### src/rtl/pbs_pkg.sv
// Shared types and constants for the pbs battle datapath.
// Holds action encodings, FSM states and the default move table.
package pbs_pkg;

    typedef enum logic [1:0] {
        KIND_ATTACK = 2'b00,
        KIND_HEAL   = 2'b01,
        KIND_CATCH  = 2'b10,
        KIND_PASS   = 2'b11
    } act_kind_e;

    typedef enum logic [2:0] {
        ST_IDLE,
        ST_RESOLVE,
        ST_TICK,
        ST_DONE,
        ST_OVER
    } state_e;

    typedef struct packed {
        logic [7:0] dmg;
        logic [7:0] acc;
        logic       poison;
    } move_t;

    localparam int unsigned DEFAULT_MOVES_N = 4;

    // Entry 0 sits in the least-significant slot.
    localparam move_t [DEFAULT_MOVES_N-1:0] DEFAULT_MOVES = {
        move_t'{dmg: 8'd1, acc: 8'd13, poison: 1'b1},
        move_t'{dmg: 8'd7, acc: 8'd7,  poison: 1'b0},
        move_t'{dmg: 8'd4, acc: 8'd12, poison: 1'b0},
        move_t'{dmg: 8'd2, acc: 8'd15, poison: 1'b0}
    };

endpackage

### src/rtl/pbs_battle_dp_p_move_table.sv
// Combinational move lookup: index -> damage, accuracy, poison flag.
// Indices beyond the default table wrap modulo its length.
module pbs_move_table
    import pbs_pkg::*;
#(
    parameter int unsigned NUM_MOVES = 4,
    parameter int unsigned HP_W      = 4,
    parameter int unsigned ACC_W     = 4
) (
    input  logic [$clog2(NUM_MOVES)-1:0] move_i,
    output logic [HP_W-1:0]              dmg_o,
    output logic [ACC_W-1:0]             acc_o,
    output logic                         poison_o
);

    logic [1:0] idx;

    always_comb begin
        idx      = 2'(move_i);
        dmg_o    = HP_W'(DEFAULT_MOVES[idx].dmg);
        acc_o    = ACC_W'(DEFAULT_MOVES[idx].acc);
        poison_o = DEFAULT_MOVES[idx].poison;
    end

endmodule

### src/rtl/pbs_battle_dp_p.sv
// Battle datapath: HP, heals and poison for player and AI, resolving
// one attack/heal/catch/pass per valid/ready handshake.
module pbs_battle_dp_p
    import pbs_pkg::*;
#(
    parameter int unsigned HP_W         = 4,
    parameter int unsigned HP_MAX       = 15,
    parameter int unsigned HEAL_AMT     = 5,
    parameter int unsigned HEAL_CHARGES = 3,
    parameter int unsigned NUM_MOVES    = 4,
    parameter int unsigned ACC_W        = 4,
    parameter int unsigned POISON_DMG   = 1,
    parameter int unsigned POISON_TURNS = 3
) (
    input  logic                                clk,
    input  logic                                rst,
    input  logic                                act_valid,
    output logic                                act_ready,
    input  logic                                act_side,
    input  logic [1:0]                          act_kind,
    input  logic [$clog2(NUM_MOVES)-1:0]        act_move,
    input  logic [ACC_W-1:0]                    rng_acc,
    input  logic [HP_W-1:0]                     rng_catch,
    output logic                                res_valid,
    output logic                                res_hit,
    output logic [HP_W-1:0]                     res_dmg,
    output logic [HP_W-1:0]                     p_hp,
    output logic [HP_W-1:0]                     ai_hp,
    output logic [$clog2(HEAL_CHARGES+1)-1:0]   p_heals,
    output logic [$clog2(HEAL_CHARGES+1)-1:0]   ai_heals,
    output logic [$clog2(POISON_TURNS+1)-1:0]   p_psn,
    output logic [$clog2(POISON_TURNS+1)-1:0]   ai_psn,
    output logic                                p_dead,
    output logic                                ai_dead,
    output logic                                caught,
    output logic                                game_over
);

    localparam int unsigned MW    = $clog2(NUM_MOVES);
    localparam int unsigned HW    = $clog2(HEAL_CHARGES + 1);
    localparam int unsigned PW    = $clog2(POISON_TURNS + 1);
    localparam int unsigned HPX_W = HP_W + 1;

    localparam logic [HP_W-1:0]  HP_FULL    = HP_W'(HP_MAX);
    localparam logic [HPX_W-1:0] HP_FULL_X  = HPX_W'(HP_MAX);
    localparam logic [HPX_W-1:0] HEAL_X     = HPX_W'(HEAL_AMT);
    localparam logic [HP_W-1:0]  PSN_DMG    = HP_W'(POISON_DMG);
    localparam logic [HW-1:0]    HEALS_FULL = HW'(HEAL_CHARGES);
    localparam logic [HW-1:0]    HEAL_ONE   = HW'(1);
    localparam logic [PW-1:0]    PSN_FULL   = PW'(POISON_TURNS);
    localparam logic [PW-1:0]    PSN_ONE    = PW'(1);

    state_e            state_q, state_d;
    logic              side_q, side_d;
    act_kind_e         kind_q, kind_d;
    logic [MW-1:0]     move_q, move_d;
    logic [ACC_W-1:0]  acc_q, acc_d;
    logic [HP_W-1:0]   catch_q, catch_d;
    logic [HP_W-1:0]   p_hp_q, p_hp_d, ai_hp_q, ai_hp_d;
    logic [HW-1:0]     p_heals_q, p_heals_d, ai_heals_q, ai_heals_d;
    logic [PW-1:0]     p_psn_q, p_psn_d, ai_psn_q, ai_psn_d;
    logic              caught_q, caught_d;
    logic              res_valid_q, res_valid_d;
    logic              res_hit_q, res_hit_d;
    logic [HP_W-1:0]   res_dmg_q, res_dmg_d;

    logic              accept, do_resolve, do_tick, over;
    logic [HP_W-1:0]   mv_dmg;
    logic [ACC_W-1:0]  mv_acc;
    logic              mv_psn;
    logic [HP_W-1:0]   tgt_hp, actor_hp, removed, healed_hp;
    logic [HW-1:0]     actor_heals;
    logic [HPX_W-1:0]  heal_sum;

    pbs_move_table #(
        .NUM_MOVES (NUM_MOVES),
        .HP_W      (HP_W),
        .ACC_W     (ACC_W)
    ) u_move_table (
        .move_i   (move_q),
        .dmg_o    (mv_dmg),
        .acc_o    (mv_acc),
        .poison_o (mv_psn)
    );

    assign over = (p_hp_q == '0) || (ai_hp_q == '0) || caught_q;

    always_ff @(posedge clk or posedge rst) begin
        if (rst) state_q <= ST_IDLE;
        else     state_q <= state_d;
    end

    // A game-over raised at RESOLVE is seen in TICK, which skips the tick.
    always_comb begin
        state_d = state_q;
        if (over) begin
            state_d = ST_OVER;
        end else begin
            case (state_q)
                ST_IDLE:    if (act_valid) state_d = ST_RESOLVE;
                ST_RESOLVE: state_d = ST_TICK;
                ST_TICK:    state_d = ST_DONE;
                ST_DONE:    state_d = ST_IDLE;
                default:    state_d = ST_OVER;
            endcase
        end
    end

    always_comb begin
        act_ready  = (state_q == ST_IDLE) && !over;
        accept     = act_valid && act_ready;
        do_resolve = (state_q == ST_RESOLVE);
        do_tick    = (state_q == ST_TICK) && !over;
    end

    always_comb begin
        tgt_hp      = side_q ? p_hp_q : ai_hp_q;
        actor_hp    = side_q ? ai_hp_q : p_hp_q;
        actor_heals = side_q ? ai_heals_q : p_heals_q;
        removed     = (tgt_hp < mv_dmg) ? tgt_hp : mv_dmg;
        heal_sum    = {1'b0, actor_hp} + HEAL_X;
        healed_hp   = (heal_sum > HP_FULL_X) ? HP_FULL : heal_sum[HP_W-1:0];
    end

    always_comb begin
        side_d      = side_q;
        kind_d      = kind_q;
        move_d      = move_q;
        acc_d       = acc_q;
        catch_d     = catch_q;
        p_hp_d      = p_hp_q;
        ai_hp_d     = ai_hp_q;
        p_heals_d   = p_heals_q;
        ai_heals_d  = ai_heals_q;
        p_psn_d     = p_psn_q;
        ai_psn_d    = ai_psn_q;
        caught_d    = caught_q;
        res_hit_d   = res_hit_q;
        res_dmg_d   = res_dmg_q;
        res_valid_d = do_tick;

        if (accept) begin
            side_d  = act_side;
            kind_d  = act_kind_e'(act_kind);
            move_d  = act_move;
            acc_d   = rng_acc;
            catch_d = rng_catch;
        end

        if (do_resolve) begin
            res_hit_d = 1'b0;
            res_dmg_d = '0;
            case (kind_q)
                KIND_ATTACK: begin
                    if (acc_q < mv_acc) begin
                        res_hit_d = 1'b1;
                        res_dmg_d = removed;
                        if (side_q) begin
                            p_hp_d = p_hp_q - removed;
                            if (mv_psn) p_psn_d = PSN_FULL;
                        end else begin
                            ai_hp_d = ai_hp_q - removed;
                            if (mv_psn) ai_psn_d = PSN_FULL;
                        end
                    end
                end
                KIND_HEAL: begin
                    if (actor_heals != '0) begin
                        res_hit_d = 1'b1;
                        if (side_q) begin
                            ai_hp_d    = healed_hp;
                            ai_heals_d = ai_heals_q - HEAL_ONE;
                        end else begin
                            p_hp_d    = healed_hp;
                            p_heals_d = p_heals_q - HEAL_ONE;
                        end
                    end
                end
                KIND_CATCH: begin
                    if (!side_q && (catch_q > ai_hp_q)) begin
                        res_hit_d = 1'b1;
                        caught_d  = 1'b1;
                    end
                end
                default: ;
            endcase
        end

        if (do_tick) begin
            if (p_psn_q != '0) begin
                p_hp_d  = (p_hp_q < PSN_DMG) ? '0 : p_hp_q - PSN_DMG;
                p_psn_d = p_psn_q - PSN_ONE;
            end
            if (ai_psn_q != '0) begin
                ai_hp_d  = (ai_hp_q < PSN_DMG) ? '0 : ai_hp_q - PSN_DMG;
                ai_psn_d = ai_psn_q - PSN_ONE;
            end
        end
    end

    always_ff @(posedge clk or posedge rst) begin
        if (rst) begin
            side_q      <= 1'b0;
            kind_q      <= KIND_PASS;
            move_q      <= '0;
            acc_q       <= '0;
            catch_q     <= '0;
            p_hp_q      <= HP_FULL;
            ai_hp_q     <= HP_FULL;
            p_heals_q   <= HEALS_FULL;
            ai_heals_q  <= HEALS_FULL;
            p_psn_q     <= '0;
            ai_psn_q    <= '0;
            caught_q    <= 1'b0;
            res_valid_q <= 1'b0;
            res_hit_q   <= 1'b0;
            res_dmg_q   <= '0;
        end else begin
            side_q      <= side_d;
            kind_q      <= kind_d;
            move_q      <= move_d;
            acc_q       <= acc_d;
            catch_q     <= catch_d;
            p_hp_q      <= p_hp_d;
            ai_hp_q     <= ai_hp_d;
            p_heals_q   <= p_heals_d;
            ai_heals_q  <= ai_heals_d;
            p_psn_q     <= p_psn_d;
            ai_psn_q    <= ai_psn_d;
            caught_q    <= caught_d;
            res_valid_q <= res_valid_d;
            res_hit_q   <= res_hit_d;
            res_dmg_q   <= res_dmg_d;
        end
    end

    always_comb begin
        res_valid = res_valid_q;
        res_hit   = res_hit_q;
        res_dmg   = res_dmg_q;
        p_hp      = p_hp_q;
        ai_hp     = ai_hp_q;
        p_heals   = p_heals_q;
        ai_heals  = ai_heals_q;
        p_psn     = p_psn_q;
        ai_psn    = ai_psn_q;
        p_dead    = (p_hp_q == '0);
        ai_dead   = (ai_hp_q == '0);
        caught    = caught_q;
        game_over = over;
    end

endmodule

### config.mk
export PLATFORM = asap7
export DESIGN_NAME = pbs_battle_dp_p
export DESIGN_NICKNAME = d
export VERILOG_FILES = /design/src/rtl/pbs_pkg.sv /design/src/rtl/pbs_battle_dp_p_move_table.sv /design/src/rtl/pbs_battle_dp_p.sv
export SDC_FILE = /design/constraint.sdc
export NUM_CORES = 1
export LEC_CHECK = 0
export ABC_AREA = 1
export BUFFER_PORTS_ARGS = -buffer_cell BUFx2_ASAP7_75t_R
export CAP_MARGIN = 15
export CORE_ASPECT_RATIO = 1.4
export CORE_MARGIN = 0.75
export CORE_UTILIZATION = 50
export CORNER = BC
export CTS_CLUSTER_DIAMETER = 50
export DETAILED_ROUTE_END_ITERATION = 10
export HOLD_SLACK_MARGIN = 3.0
export PLACE_DENSITY = 0.72
export SYNTH_ARGS = -nofsm -noshare
export SYNTH_HDL_FRONTEND = slang
export SYNTH_SLANG_ARGS = --single-unit
### constraint.sdc
# times in ps, capacitances in fF
create_clock -name clk -period 675 [get_ports clk]
set_input_delay 33.75 -clock clk [delete_from_list [all_inputs] [get_ports clk]]
set_output_delay 33.75 -clock clk [all_outputs]
set_load 5 [all_outputs]
# Word level (Yosys, flattened, before mapping)
# Index checks and enable logic that the tools add are counted.
# op_classes
addsub,9
magnitude_cmp,7
n_eq_ne,6
n_mux,48
bitwise,1
n_reduce_logical,18
# op_table
cell,n
two-way mux 4 bit,22
binary-select mux 17 bit (select 2 bit),1
two-way mux 2 bit,15
one-hot mux 4 bit (2 select lines),2
two-way mux 13 bit,1
one-hot mux 3 bit (4 select lines),1
zero test 4 bit,2
"less-than comparator 4 x 1 -> 1 bit, second input constant",2
less-than comparator 4 bit,2
AND reduction 4 bit,2
"subtractor 2 x 1 -> 2 bit, second input constant",4
"subtractor 4 x 1 -> 4 bit, second input constant",2
subtractor 4 bit,2
"equality test 3 x 2 -> 1 bit, second input constant",2
two-way mux 3 bit,2
nonzero test 2 bit,3
"adder 4 x 3 -> 5 bit, second input constant",1
"> comparator 5 x 4 -> 1 bit, second input constant",1
> comparator 4 bit,1
logical AND 1 bit,4
"equality test 3 x 1 -> 1 bit, second input constant",1
zero test 3 bit,1
"less-than comparator 2 x 3 -> 1 bit, second input constant",1
two-way mux 1 bit,3
other kinds (9),11
# word_totals
register_bits,39
input_bits,16
output_inout_bits,27
elab_cells,105

# Depth between registers and ports, before layout
# Gate-level depths: netlist (run 1).
# depth
word_depth,11
depth_mapped,16
mapped_depth_nobuf,15

# Modules after synthesis
# A second synthesis (run 1) with hierarchy kept.
# hier_totals
cells_unflattened,390
hier_area_um2,47.677
# modules_own_cells
mod,instances,cells_each,area_per_inst_um2,seq_area_each_um2
pbs_battle_dp_p,1,378,46.685,14.784
pbs_move_table,1,12,0.991,0.000

# Worst setup path before layout (run 1)
# No wires, ideal clock.
# synth_path
path_kind,register to register
startpoint,"register p_hp_q[2], in the netlist p_hp[2]"
endpoint,"register p_hp_q[1], in the netlist p_hp[1]"
setup_ps,15.1
arrival_ps,292.8
setup_slack_ps,367.1
path_stages_with_launch,13
cell_sequence,DFFASRHQNx1 -> INVx1 -> NOR2x1 -> OR2x2 -> NOR2x1 -> NOR2x1 -> AND3x1 -> AO21x1 -> FAx1 -> AOI21x1 -> AO21x1 -> AOI22x1 -> OAI21x1
# synth_via
elab_chain_cells,10
elab_cells_between_ends,23
cone_classes,add/sub: 2; order compare: 3; mux: 13; reduce/logical: 5
# synth_lines
element,line_no,rtl
"start, declared",pbs_battle_dp_p.sv:59,"logic [HP_W-1:0] p_hp_q, p_hp_d, ai_hp_q, ai_hp_d;"
"start signal, assigned",pbs_battle_dp_p.sv:224,p_hp_q <= p_hp_d;
"two-way mux 4 bit, on equally long branches","pbs_battle_dp_p.sv:118, pbs_battle_dp_p.sv:117",
adder 4 x 3 -> 5 bit or less-than comparator 4 bit (tied branches),"pbs_battle_dp_p.sv:121, pbs_battle_dp_p.sv:120",
> comparator 5 x 4 -> 1 bit or two-way mux 4 bit (tied branches),"pbs_battle_dp_p.sv:122, pbs_battle_dp_p.sv:120",
two-way mux 4 bit or subtractor 4 bit (tied branches),"pbs_battle_dp_p.sv:122, pbs_battle_dp_p.sv:159",
"two-way mux 4 bit, on equally long branches","pbs_battle_dp_p.sv:170, pbs_battle_dp_p.sv:158",
"two-way mux 4 bit, on equally long branches","pbs_battle_dp_p.sv:168, pbs_battle_dp_p.sv:155",
one-hot mux 4 bit (2 select lines),pbs_battle_dp_p.sv:153,case (kind_q)
two-way mux 4 bit,pbs_battle_dp_p.sv:150,if (do_resolve) begin
two-way mux 4 bit,pbs_battle_dp_p.sv:190,if (p_psn_q != '0) begin
two-way mux 4 bit (*),pbs_battle_dp_p.sv:189,if (do_tick) begin
via p_hp_d[1],pbs_battle_dp_p.sv:59,
# The timed path passes the listed nets; every way through them passes the cells marked *.
# A chain may end at the register's enable or synchronous reset.

# Worst setup path in the final report (run 1)
# layout_path
startpoint,register side_q
endpoint,"register ai_hp_q[1], in the netlist ai_hp[1]"
# layout_via
elab_chain_cells,10
elab_cells_between_ends,18
cone_classes,add/sub: 2; order compare: 2; mux: 13; reduce/logical: 1
# layout_lines
element,line_no,rtl
"start, declared",pbs_battle_dp_p.sv:54,"logic side_q, side_d;"
"start signal, assigned",pbs_battle_dp_p.sv:219,side_q <= side_d;
"two-way mux 4 bit, on equally long branches","pbs_battle_dp_p.sv:118, pbs_battle_dp_p.sv:117",
adder 4 x 3 -> 5 bit or less-than comparator 4 bit (tied branches),"pbs_battle_dp_p.sv:121, pbs_battle_dp_p.sv:120",
> comparator 5 x 4 -> 1 bit or two-way mux 4 bit (tied branches),"pbs_battle_dp_p.sv:122, pbs_battle_dp_p.sv:120",
two-way mux 4 bit or subtractor 4 bit (tied branches),"pbs_battle_dp_p.sv:122, pbs_battle_dp_p.sv:162",
"two-way mux 4 bit, on equally long branches","pbs_battle_dp_p.sv:170, pbs_battle_dp_p.sv:158",
"two-way mux 4 bit, on equally long branches","pbs_battle_dp_p.sv:168, pbs_battle_dp_p.sv:155",
one-hot mux 4 bit (2 select lines) (*),pbs_battle_dp_p.sv:153,
two-way mux 4 bit (*),pbs_battle_dp_p.sv:150,
two-way mux 4 bit,pbs_battle_dp_p.sv:194,if (ai_psn_q != '0) begin
two-way mux 4 bit (*),pbs_battle_dp_p.sv:189,
via ai_hp_d[1],pbs_battle_dp_p.sv:59,
"end signal, assigned",pbs_battle_dp_p.sv:225,ai_hp_q <= ai_hp_d;
"end, declared",pbs_battle_dp_p.sv:59,
# Marked as above.

==> flow_summary.ini, run 1 <==
[die]
die_area_um2 = 115
io_pins = 43
fp-row-count = 40
die_w_um = 9.28
core_area_um2 = 83.4
initial_core_util_pct = 50.8
dieHeight_um = 12.4

[clocking]
cts_tree = built
h-tree-depth = 2
numCtsBuffers = 5
clkTransAtPathRegs_ps = 16
postCtsHoldBufs = 0
root_buffer = BUFx4
post-cts-setup-buffer-count = 0
cts_resized = 0
clock-sinks = 38
clockBufferDepth = 2
clock_latency_ps = 42

[worst_setup_path]
critPathArrivalTime_ps = 412
cp_max_fo = 21
path_class = flop to flop
endpoint_kind = flop
start_kind = flop
crit_required_ps = 704
rrSetupSlack_ps = 291

[placement]
dpl_cell_area_um2 = 47.7
place_congestion = 0.572
hpwlAfterDp_um = 667
io_buffer_count = 41

[layout]
drive_above_1_share_pct = 29.1
n_antenna_cell = 0
syn_to_final_growth_pct = 14.2
stdcell_area_um2 = 48.4
layout_commonest_cell = INVx1
mostFrequentLayoutCells = 53 x INVx1, 41 x BUFx2, 38 x DFFASRHQNx1, 38 x TIEHIx1, 37 x AO21x1
fill_cells = 506
final_nets = 428

[status]
status = completed

[grt]
grt-ovfl-total = 0
grt_pass1_vias = 2910
grt_first_pass_wirelength_um = 1360
grt_max_degree = 39
grt_use_total_pct = 9.26

[route]
drt-vias-per-instance = 6.30
wirelength_um = 834
drt.antenna.violating_nets = 0
drt_iter0_markers = 52
wl_per_cell_um = 1.71
dr.pass1.iters = 4
num_vias = 3079
drc = 0

[synthesis]
syn_area_per_cell_um2 = 0.125
netlist_area_um2 = 42.4
synth_fa_ha_area_share_pct = 1.27
seq_area_frac_synth_pct = 34.0
synthXorXnorAreaFrac_pct = 3.41
ys_warn_count = 1
yosys.area_share.simple_pct = 19.8
synth_seq_cells = 38
synth_comb_area_leader = compound AO/OA/AOI/OAI gates
synth_cells = 340
synth-compound-area-share_pct = 31.2
synth.distinct_cells = 38

[hold_path]
min_path_type = input port to flop

[timing]
fmax_mhz = 2610
finalCritPeriodShare_pct = 56.8
final_hold_viol_count = 0
layout_min_cycle_time_ps = 384
grt_setup_unrepaired = false
worst_pin_slew_ps = 126
skew_ps = 2.75
report.final.slew_viol_count = 0
fin_setup_tns_ps = 0
slew_headroom_pct = 60.5
setup_viol_count_final = 0

[flow_run]
drv.max_cap_violation_count = 0

[power]
powerDensity_mw_per_mm2 = 2220
irDropWorstVdd_uv = 882
p_leak_nw = 29.1
power_mw = 0.107
## critical path, cell delays in order (launching register included)
cell	delay [ps]
DFFASRHQNx1	93
INVx1	51
NAND2x1	17
AOI21x1	13
NOR2x1	15
OAI21x1	20
NOR2x1	13
AND3x1	13
AO21x1	29
FAx1	54
AO21x1	20
AOI21x1	10
OAI21x1	10
AOI21x1	12
## registers in the layout, indices dropped and copies added (netlist names)
signal	count
acc_q	4
ai_hp	4
catch_q	4
p_hp	4
res_dmg	3
state_q	3
ai_heals	2
ai_psn	2
kind_q	2
move_q	2
p_heals	2
p_psn	2
caught	1
res_hit	1
res_valid	1
side_q	1
## cells in the mapped netlist
master | number | area share (%)
BUFx6f | 6 | 2.1
AOI211x1 | 1 | 0.41
TIELOx1 | 1 | 0.10
DFFASRHQNx1 | 38 | 34
INVx4 | 1 | 0.21
MAJx2 | 1 | 0.31
AND3x1 | 17 | 3.5
AO32x1 | 1 | 0.28
AO22x1 | 2 | 0.62
AND2x4 | 2 | 0.69
AND4x1 | 1 | 0.24
NOR2x2 | 1 | 0.34
NAND2x2 | 2 | 0.69
XOR2x2 | 8 | 3.0
XNOR2x2 | 1 | 0.38
AOI22x1 | 1 | 0.34
NOR3x1 | 2 | 0.76
BUFx4f | 2 | 0.55
INVx1 | 53 | 5.5
OR3x1 | 1 | 0.21
OR4x1 | 2 | 0.48
BUFx2 | 7 | 1.2
FAx1 | 2 | 0.96
TIEHIx1 | 1 | 0.10
BUFx3 | 1 | 0.21
AO21x1 | 37 | 7.6
INVx2 | 3 | 0.41
AND2x2 | 17 | 3.5
AND3x2 | 2 | 0.48
NOR2x1 | 19 | 3.9
OAI21x1 | 25 | 6.9
OA21x2 | 25 | 6.0
AOI21x1 | 24 | 6.6
NAND2x1 | 23 | 4.7
OR2x2 | 1 | 0.21
OA211x2 | 1 | 0.28
AO21x2 | 6 | 1.4
OAI22x1 | 2 | 0.69
## report_power, final
part	leakage, nW	switching [mW]	total (mW)	internal [mW]
Combinational	24.6	0.00468	0.00636	0.00166
Clock	0.533	0.0267	0.0511	0.0245
Sequential	3.96	0	0.0497	0.0497
Total	29.1	0.0314	0.107	0.0758
## area by class of cell
cell class	count	area, um2	share of cell area, %
Sequential cell	38	14.4	29.8
Tie cell	39	1.71	3.53
Inverter	57	2.58	5.33
Timing Repair Buffer	42	3.08	6.36
Clock buffer	6	0.685	1.42
Tap cell	80	2.33	4.82
Multi-Input combinational cell	227	23.6	48.8
## worst paths after layout
path	startpoint	end	depth (start not counted)
min in group asynchronous	rst	state_q[0]	3
setup / recovery	side_q	ai_hp[1]	13
hold / removal	act_kind[0]	kind_q[0]	2
max in group asynchronous	rst	ai_heals[1]	3
setup reg to reg	side_q	ai_hp[1]	13
hold reg to reg	ai_heals[1]	ai_heals[1]	1
## stage by stage
stage / cells / setup WS, ps / hold WS (ps) / util [%]
2_1_floorplan: 377 / 367 / 35.7 / -
3_3_place_gp: 483 / 304 / 36.7 / 57.2
3_5_place_dp: 483 / 297 / 37.2 / 57.2
4_1_cts: 489 / 293 / 4.61 / 58.0
5_1_grt: 489 / 273 / 3.36 / 58.0
6_report: 489 / 291 / 5.17 / 58.0
## metal layers
metal  vias up  track usage, %  wire length (um)
M7           -               0                 0
M6           0               0                 0
M5           0            2.75                28
M4          34            1.73                44
M3         151            21.4               467
M2        1692            18.8               294
M1        1202               -                 -
## kinds of logic (layout without fill, tap and decap cells)
| group | count (synthesis) | after routing |
|---|---|---|
| AND/OR/NAND/NOR | 90 | 90 |
| buffers and inverters | 73 | 105 |
| flip-flops | 38 | 38 |
| other | 2 | 39 |
| XOR/XNOR | 9 | 9 |
| AO/OA/AOI/OAI | 125 | 125 |
| adder cells (fa/ha/maj) | 3 | 3 |
Power figures use the tool's default switching activity.
==> inputs of run 2 (changes only) <==
--- a/config.mk
+++ b/config.mk
@@ -5,7 +5,7 @@
 export SDC_FILE = /design/constraint.sdc
 export NUM_CORES = 1
 export LEC_CHECK = 0
-export ABC_AREA = 1
+export ABC_AREA = 0
 export BUFFER_PORTS_ARGS = -buffer_cell BUFx2_ASAP7_75t_R
 export CAP_MARGIN = 15
 export CORE_ASPECT_RATIO = 1.4
@@ -15,7 +15,7 @@
 export CTS_CLUSTER_DIAMETER = 50
 export DETAILED_ROUTE_END_ITERATION = 10
 export HOLD_SLACK_MARGIN = 3.0
-export PLACE_DENSITY = 0.72
+export PLACE_DENSITY = 0.75
 export SYNTH_ARGS = -nofsm -noshare
 export SYNTH_HDL_FRONTEND = slang
 export SYNTH_SLANG_ARGS = --single-unit
==> constraint.sdc (replaced) <==
# times in ps, capacitances in fF
create_clock -name clk -period 350 [get_ports clk]
set_input_delay 17.5 -clock clk [delete_from_list [all_inputs] [get_ports clk]]
set_output_delay 17.5 -clock clk [all_outputs]
set_load 5 [all_outputs]
==> run 2 against run 1 <==
Via count increased by 4.9%. Critical path depth decreased by 1. Non-clock buffer count increased by 36. Setup slack got worse by 270 ps. Highest routed layer unchanged.
==> flow_summary.ini, run 2 <==
[worst_setup_path]
cp_max_fo = 23
endpoint_kind = flop
critPathArrivalTime_ps = 360
reg2regPathDepth = 12
crit_required_ps = 378
path_class = flop to flop
start_kind = flop

[layout]
layout_commonest_cell = BUFx2
final_nets = 431
final_cells = 492
utilization_pct = 61.4
syn_to_final_growth_pct = 20.1
drive_above_1_share_pct = 38.2
n_antenna_cell = 0
stdcell_area_um2 = 49.2
mostFrequentLayoutCells = 73 x BUFx2, 43 x AO21x1, 38 x DFFASRHQNx1, 38 x TIEHIx1, 37 x INVx1

[clocking]
root_buffer = BUFx2
h-tree-depth = 2
clock-sinks = 38
cts_tree = built
clkTransAtPathRegs_ps = 26
clockBufferDepth = 2
numCtsBuffers = 5
cts_resized = 0
clock_latency_ps = 41

[timing]
layout_min_cycle_time_ps = 331
slew_headroom_pct = 38.1
grt_setup_unrepaired = false
setup_slack_ps = 18.7
setup_viol_count_final = 0
final_hold_viol_count = 0
fmax_mhz = 3020
report.final.slew_viol_count = 0
fin_setup_tns_ps = 0
skew_ps = 4.12
finalCritPeriodShare_pct = 94.6
worst_pin_slew_ps = 198

[route]
num_vias = 3229
wirelength_um = 869
wl_m4_um = 63
m3WireLength_um = 490
drc = 0
drt.antenna.violating_nets = 0
drt-vias-per-instance = 6.56
wl_per_cell_um = 1.77
dr.pass1.iters = 4
m2_length_um = 282
drt_iter0_markers = 111

[placement]
io_buffer_count = 41
dpl_cell_area_um2 = 46.4
place_ws_ps = 26.6
hpwlAfterDp_um = 663
place_congestion = 0.576
dp.cells = 457

[power]
p_leak_nw = 30.1
powerDensity_mw_per_mm2 = 4590
irDropWorstVdd_uv = 1570

[flow_run]
drv.max_cap_violation_count = 0

[die]
die_area_um2 = 112
initial_core_util_pct = 51.1
io_pins = 43
fp-row-count = 39
core_area_um2 = 80.2
die_w_um = 9.15
dieHeight_um = 12.2

[hold_path]
hold_depth = 4
min_path_type = input port to flop

[synthesis]
ys_warn_count = 1
synthArstFlopShare_pct = 100
synth_seq_cells = 38
yosysMostFrequentCell = AO21x1
yosysTopAreaCell = DFFASRHQNx1
synth_commonest_cells = 43 x AO21x1, 38 x DFFASRHQNx1, 37 x INVx1, 31 x NAND2x1, 27 x OA21x2
yosysTopAreaCellShare_pct = 35.2
synth_cells = 314
netlist_area_um2 = 41.0
yosys-top-cells-area = DFFASRHQNx1 35%, AO21x1 9.2%, OA21x2 6.7%
synth.distinct_cells = 43
seq_area_frac_synth_pct = 35.2
syn_area_per_cell_um2 = 0.130
synth_ff_type = DFFASRHQNx1

[status]
status = completed

[grt]
grt_first_pass_wirelength_um = 1420
grt-ovfl-total = 0
grt_max_degree = 27
grt_pass1_vias = 3047
grt_use_total_pct = 9.77
-- run 2: cell count changes in the layout (fill, tap and decap cells not counted), sizes merged, moves of 6 or more --
cell,change
BUF,+37
OAI21,-23
AOI21,-18
INV,-16
AND3,-14
OR3,+13
NOR2,-11
AND4,+7
NAND2,+7
OA211,+6
-- run 2: logic make-up (layout without fill, tap and decap cells) --
group	Yosys count	after routing	share of synthesized area, %
DFF	38	38	35.2
buffers and inverters	63	126	10.3
xor gates and xnor gates	10	10	4.02
AOI/OAI and AO/OA	99	99	25.6
adders and majority gates	7	7	2.60
other	2	39	0.214
and+or+nand+nor	95	95	22.2
-- run 2: worst paths after layout --
path | to | slack (ps) | start
worst max-delay path | p_hp[2] | 19 | side_q
worst max register to register | p_hp[2] | 19 | side_q
max in group asynchronous | res_hit | 254 | rst
min in group asynchronous | catch_q[0] | 22 | rst
worst min-delay path | acc_q[2] | 13 | rng_acc[2]
worst min register to register | ai_heals[1] | 39 | ai_heals[1]
-- run 2: layout make-up --
class                      instances  area [um2]
inverter                          40        1.82
sequential                        38        14.4
clock inverter                     1      0.0875
fill                             463        31.0
tap                               78        2.27
timing repair buffer              78        5.89
tie                               39        1.71
clock buffer                       7       0.773
multi-input combinational        211        22.3
-- run 2: routing by layer --
layer	track usage (%)	share of wire [%]
M5	3.36	3.8
M4	2.40	7.2
M2	18.7	32
M3	22.6	56
M7	0	0
M6	0	0
-- run 2: power breakdown --
part           switching (mW)  total (mW)  internal [mW]
Combinational          0.0108      0.0190        0.00822
Sequential                  0      0.0953         0.0953
Clock                  0.0584       0.112         0.0534
-- run 2: through the flow --
step | hold slack, ps | power, mW
after global routing | 10.9 | 0.232
after CTS | 11.9 | 0.225
after floorplan | 22.4 | 0.107
final | 13.1 | 0.226
after detailed placement | 33.9 | 0.111
after global placement | 33.8 | 0.111
-- run 2: repair_timing --
item	in CTS	in global routing
hold buffers	27	0
setup endpoints to repair	0	0
endpoints found under the hold margin	14	0
setup buffers	0	0
-- run 2: critical path, cell delays in order, from the launching register on --
cell and delay [ps]:
DFFASRHQNx1 46, BUFx6f 21, AND2x2 23, AO21x1 19, AOI22x1 11, AND4x1 41
NAND2x1 15, FAx1 32, XOR2x1 21, AND4x1 24, XNOR2x2 21, AO221x1 20
OA21x2 16
==> inputs of run 3 (changes only) <==
--- a/config.mk
+++ b/config.mk
@@ -15,7 +15,7 @@
 export CTS_CLUSTER_DIAMETER = 50
 export DETAILED_ROUTE_END_ITERATION = 10
 export HOLD_SLACK_MARGIN = 3.0
-export PLACE_DENSITY = 0.75
+export PLACE_DENSITY = 0.72
 export SYNTH_ARGS = -nofsm -noshare
 export SYNTH_HDL_FRONTEND = slang
 export SYNTH_SLANG_ARGS = --single-unit
==> constraint.sdc (replaced) <==
# times in ps, capacitances in fF
create_clock -name clk -period 425 [get_ports clk]
set_input_delay 21.25 -clock clk [delete_from_list [all_inputs] [get_ports clk]]
set_output_delay 21.25 -clock clk [all_outputs]
set_load 5 [all_outputs]
==> run 3 against run 2 <==
Clock-buffer cell count down 1. Power fell by 24%. Critical path depth did not move. Wire length is 2.0% lower. Setup slack better by 43 ps. Final cell count fell by 1.2%. Sequential power is 18% lower. Critical path type unchanged.
==> flow_summary.ini, run 3 (synthesis results as in run 2) <==
[clocking]
post-cts-setup-buffer-count = 0
numCtsBuffers = 5
clkTransAtPathRegs_ps = 27
clock-sinks = 38
clockBufferDepth = 2
clock_latency_ps = 40
root_buffer = BUFx2
h-tree-depth = 2
cts_tree = built

[hold_path]
min_path_type = input port to flop

[layout]
layout_commonest_cell = BUFx2
fill_cells = 456
mostFrequentLayoutCells = 72 x BUFx2, 43 x AO21x1, 38 x DFFASRHQNx1, 38 x TIEHIx1, 37 x INVx1
drive_above_1_share_pct = 37.3
stdcell_area_um2 = 48.5
syn_to_final_growth_pct = 18.3
final_nets = 425
n_antenna_cell = 0
utilization_pct = 60.5

[worst_setup_path]
startpoint = side_q
start_kind = flop
crit_required_ps = 453
rrSetupSlack_ps = 62
reg2regPathDepth = 12
endpoint = ai_hp[2]
critPathArrivalTime_ps = 391
r2r_start = side_q
path_class = flop to flop
endpoint_kind = flop
cp_max_fo = 13
reg2reg_to = ai_hp[2]

[die]
io_pins = 43
fp-row-count = 39
dieHeight_um = 12.2
die_w_um = 9.15
initial_core_util_pct = 51.1
core_area_um2 = 80.2
die_area_um2 = 112

[timing]
grt_setup_unrepaired = false
fmax_mhz = 2760
finalCritPeriodShare_pct = 85.4
final_hold_viol_count = 0
setup_viol_count_final = 0
fin_setup_tns_ps = 0
slew_headroom_pct = 51.2
skew_ps = 3.34
worst_pin_slew_ps = 156
layout_min_cycle_time_ps = 363
hold_slack_ps = 6.82
report.final.slew_viol_count = 0

[status]
status = completed

[route]
drt-vias-per-instance = 6.45
drc = 0
drt_iter0_markers = 57
wl_per_cell_um = 1.75
dr.pass1.iters = 4
wirelength_um = 852
num_vias = 3137
drt.antenna.violating_nets = 0

[power]
p_leak_nw = 29.0
powerDensity_mw_per_mm2 = 3540
irDropWorstVdd_uv = 1200

[placement]
place_congestion = 0.624
dpl_cell_area_um2 = 45.9
hpwlAfterDp_um = 631
io_buffer_count = 41

[grt]
grt_max_degree = 24
grt_first_pass_wirelength_um = 1350
grt-ovfl-total = 0
grt_use_total_pct = 9.36
grt_pass1_vias = 2891

[flow_run]
drv.max_cap_violation_count = 0
==> run 3: changes by cell type in the layout (fill, tap and decap cells not counted), sizes merged <==
cell / before / now
INV: 41 / 42
BUF: 85 / 78
==> run 3: routing by layer <==
layer  vias to the layer above  wire length (um)  global-route usage (%)
M4                          32                58                    1.97
M6                           0                 0                       0
M3                         181               483                    21.7
M1                        1190                 -                       -
M2                        1734               282                    18.4
M5                           0                28                    3.06
M7                           -                 0                       0
==> run 3: cell type report <==
cell class | instances | area (um2) | area share (%)
clock buffer | 6 | 0.539 | 1.11
multi-input combinational | 211 | 22.3 | 45.9
sequential | 38 | 14.4 | 29.7
tap | 78 | 2.27 | 4.69
inverter | 40 | 1.82 | 3.76
clock inverter | 2 | 0.146 | 0.301
timing repair buffer | 72 | 5.32 | 11.0
tie | 39 | 1.71 | 3.52
==> run 3: power breakdown <==
| group | switching [mW] | internal (mW) | total [mW] |
|---|---|---|---|
| clock | 0.0482 | 0.0292 | 0.0774 |
| sequential | 0 | 0.0784 | 0.0784 |
| combinational | 0.00888 | 0.00661 | 0.0155 |
| total | 0.0571 | 0.114 | 0.171 |
==> run 3: timing repair <==
item | CTS | global route
hold endpoints to repair | 13 | 8
hold buffers | 18 | 8
gates resized for setup | 0 | 0
==> run 3: how the worst min path moves through the flow <==
stage                            start          to  slack (ps)  depth (start not counted)
after detailed placement   act_move[0]   move_q[0]          38                          2
final                        act_valid  state_q[0]           7                          2
after CTS                   rng_acc[3]    acc_q[3]           3                          3
after floorplan           rng_catch[1]  catch_q[1]          26                          1
after global placement     act_move[0]   move_q[0]          38                          2
after global routing         act_valid  state_q[0]           4                          2
==> run 3: through the flow <==
step	total power, mW	setup WS (ps)	std cells
3_5_place_dp	0.0913	68.7	452
3_3_place_gp	0.0912	71.9	452
5_1_grt	0.177	49.6	486
6_report	0.171	62.2	486
2_1_floorplan	0.0877	97.1	351
4_1_cts	0.171	62.8	478
==> run 3: critical path: stages (launching register included) <==
cell	delay [ps]
DFFASRHQNx1	78
BUFx3	34
NAND2x1	12
OA21x2	22
OR3x1	14
AND4x1	40
NAND2x1	14
FAx1	30
XOR2x1	21
AND4x1	27
XNOR2x1	16
AO221x1	21
OA211x2	19
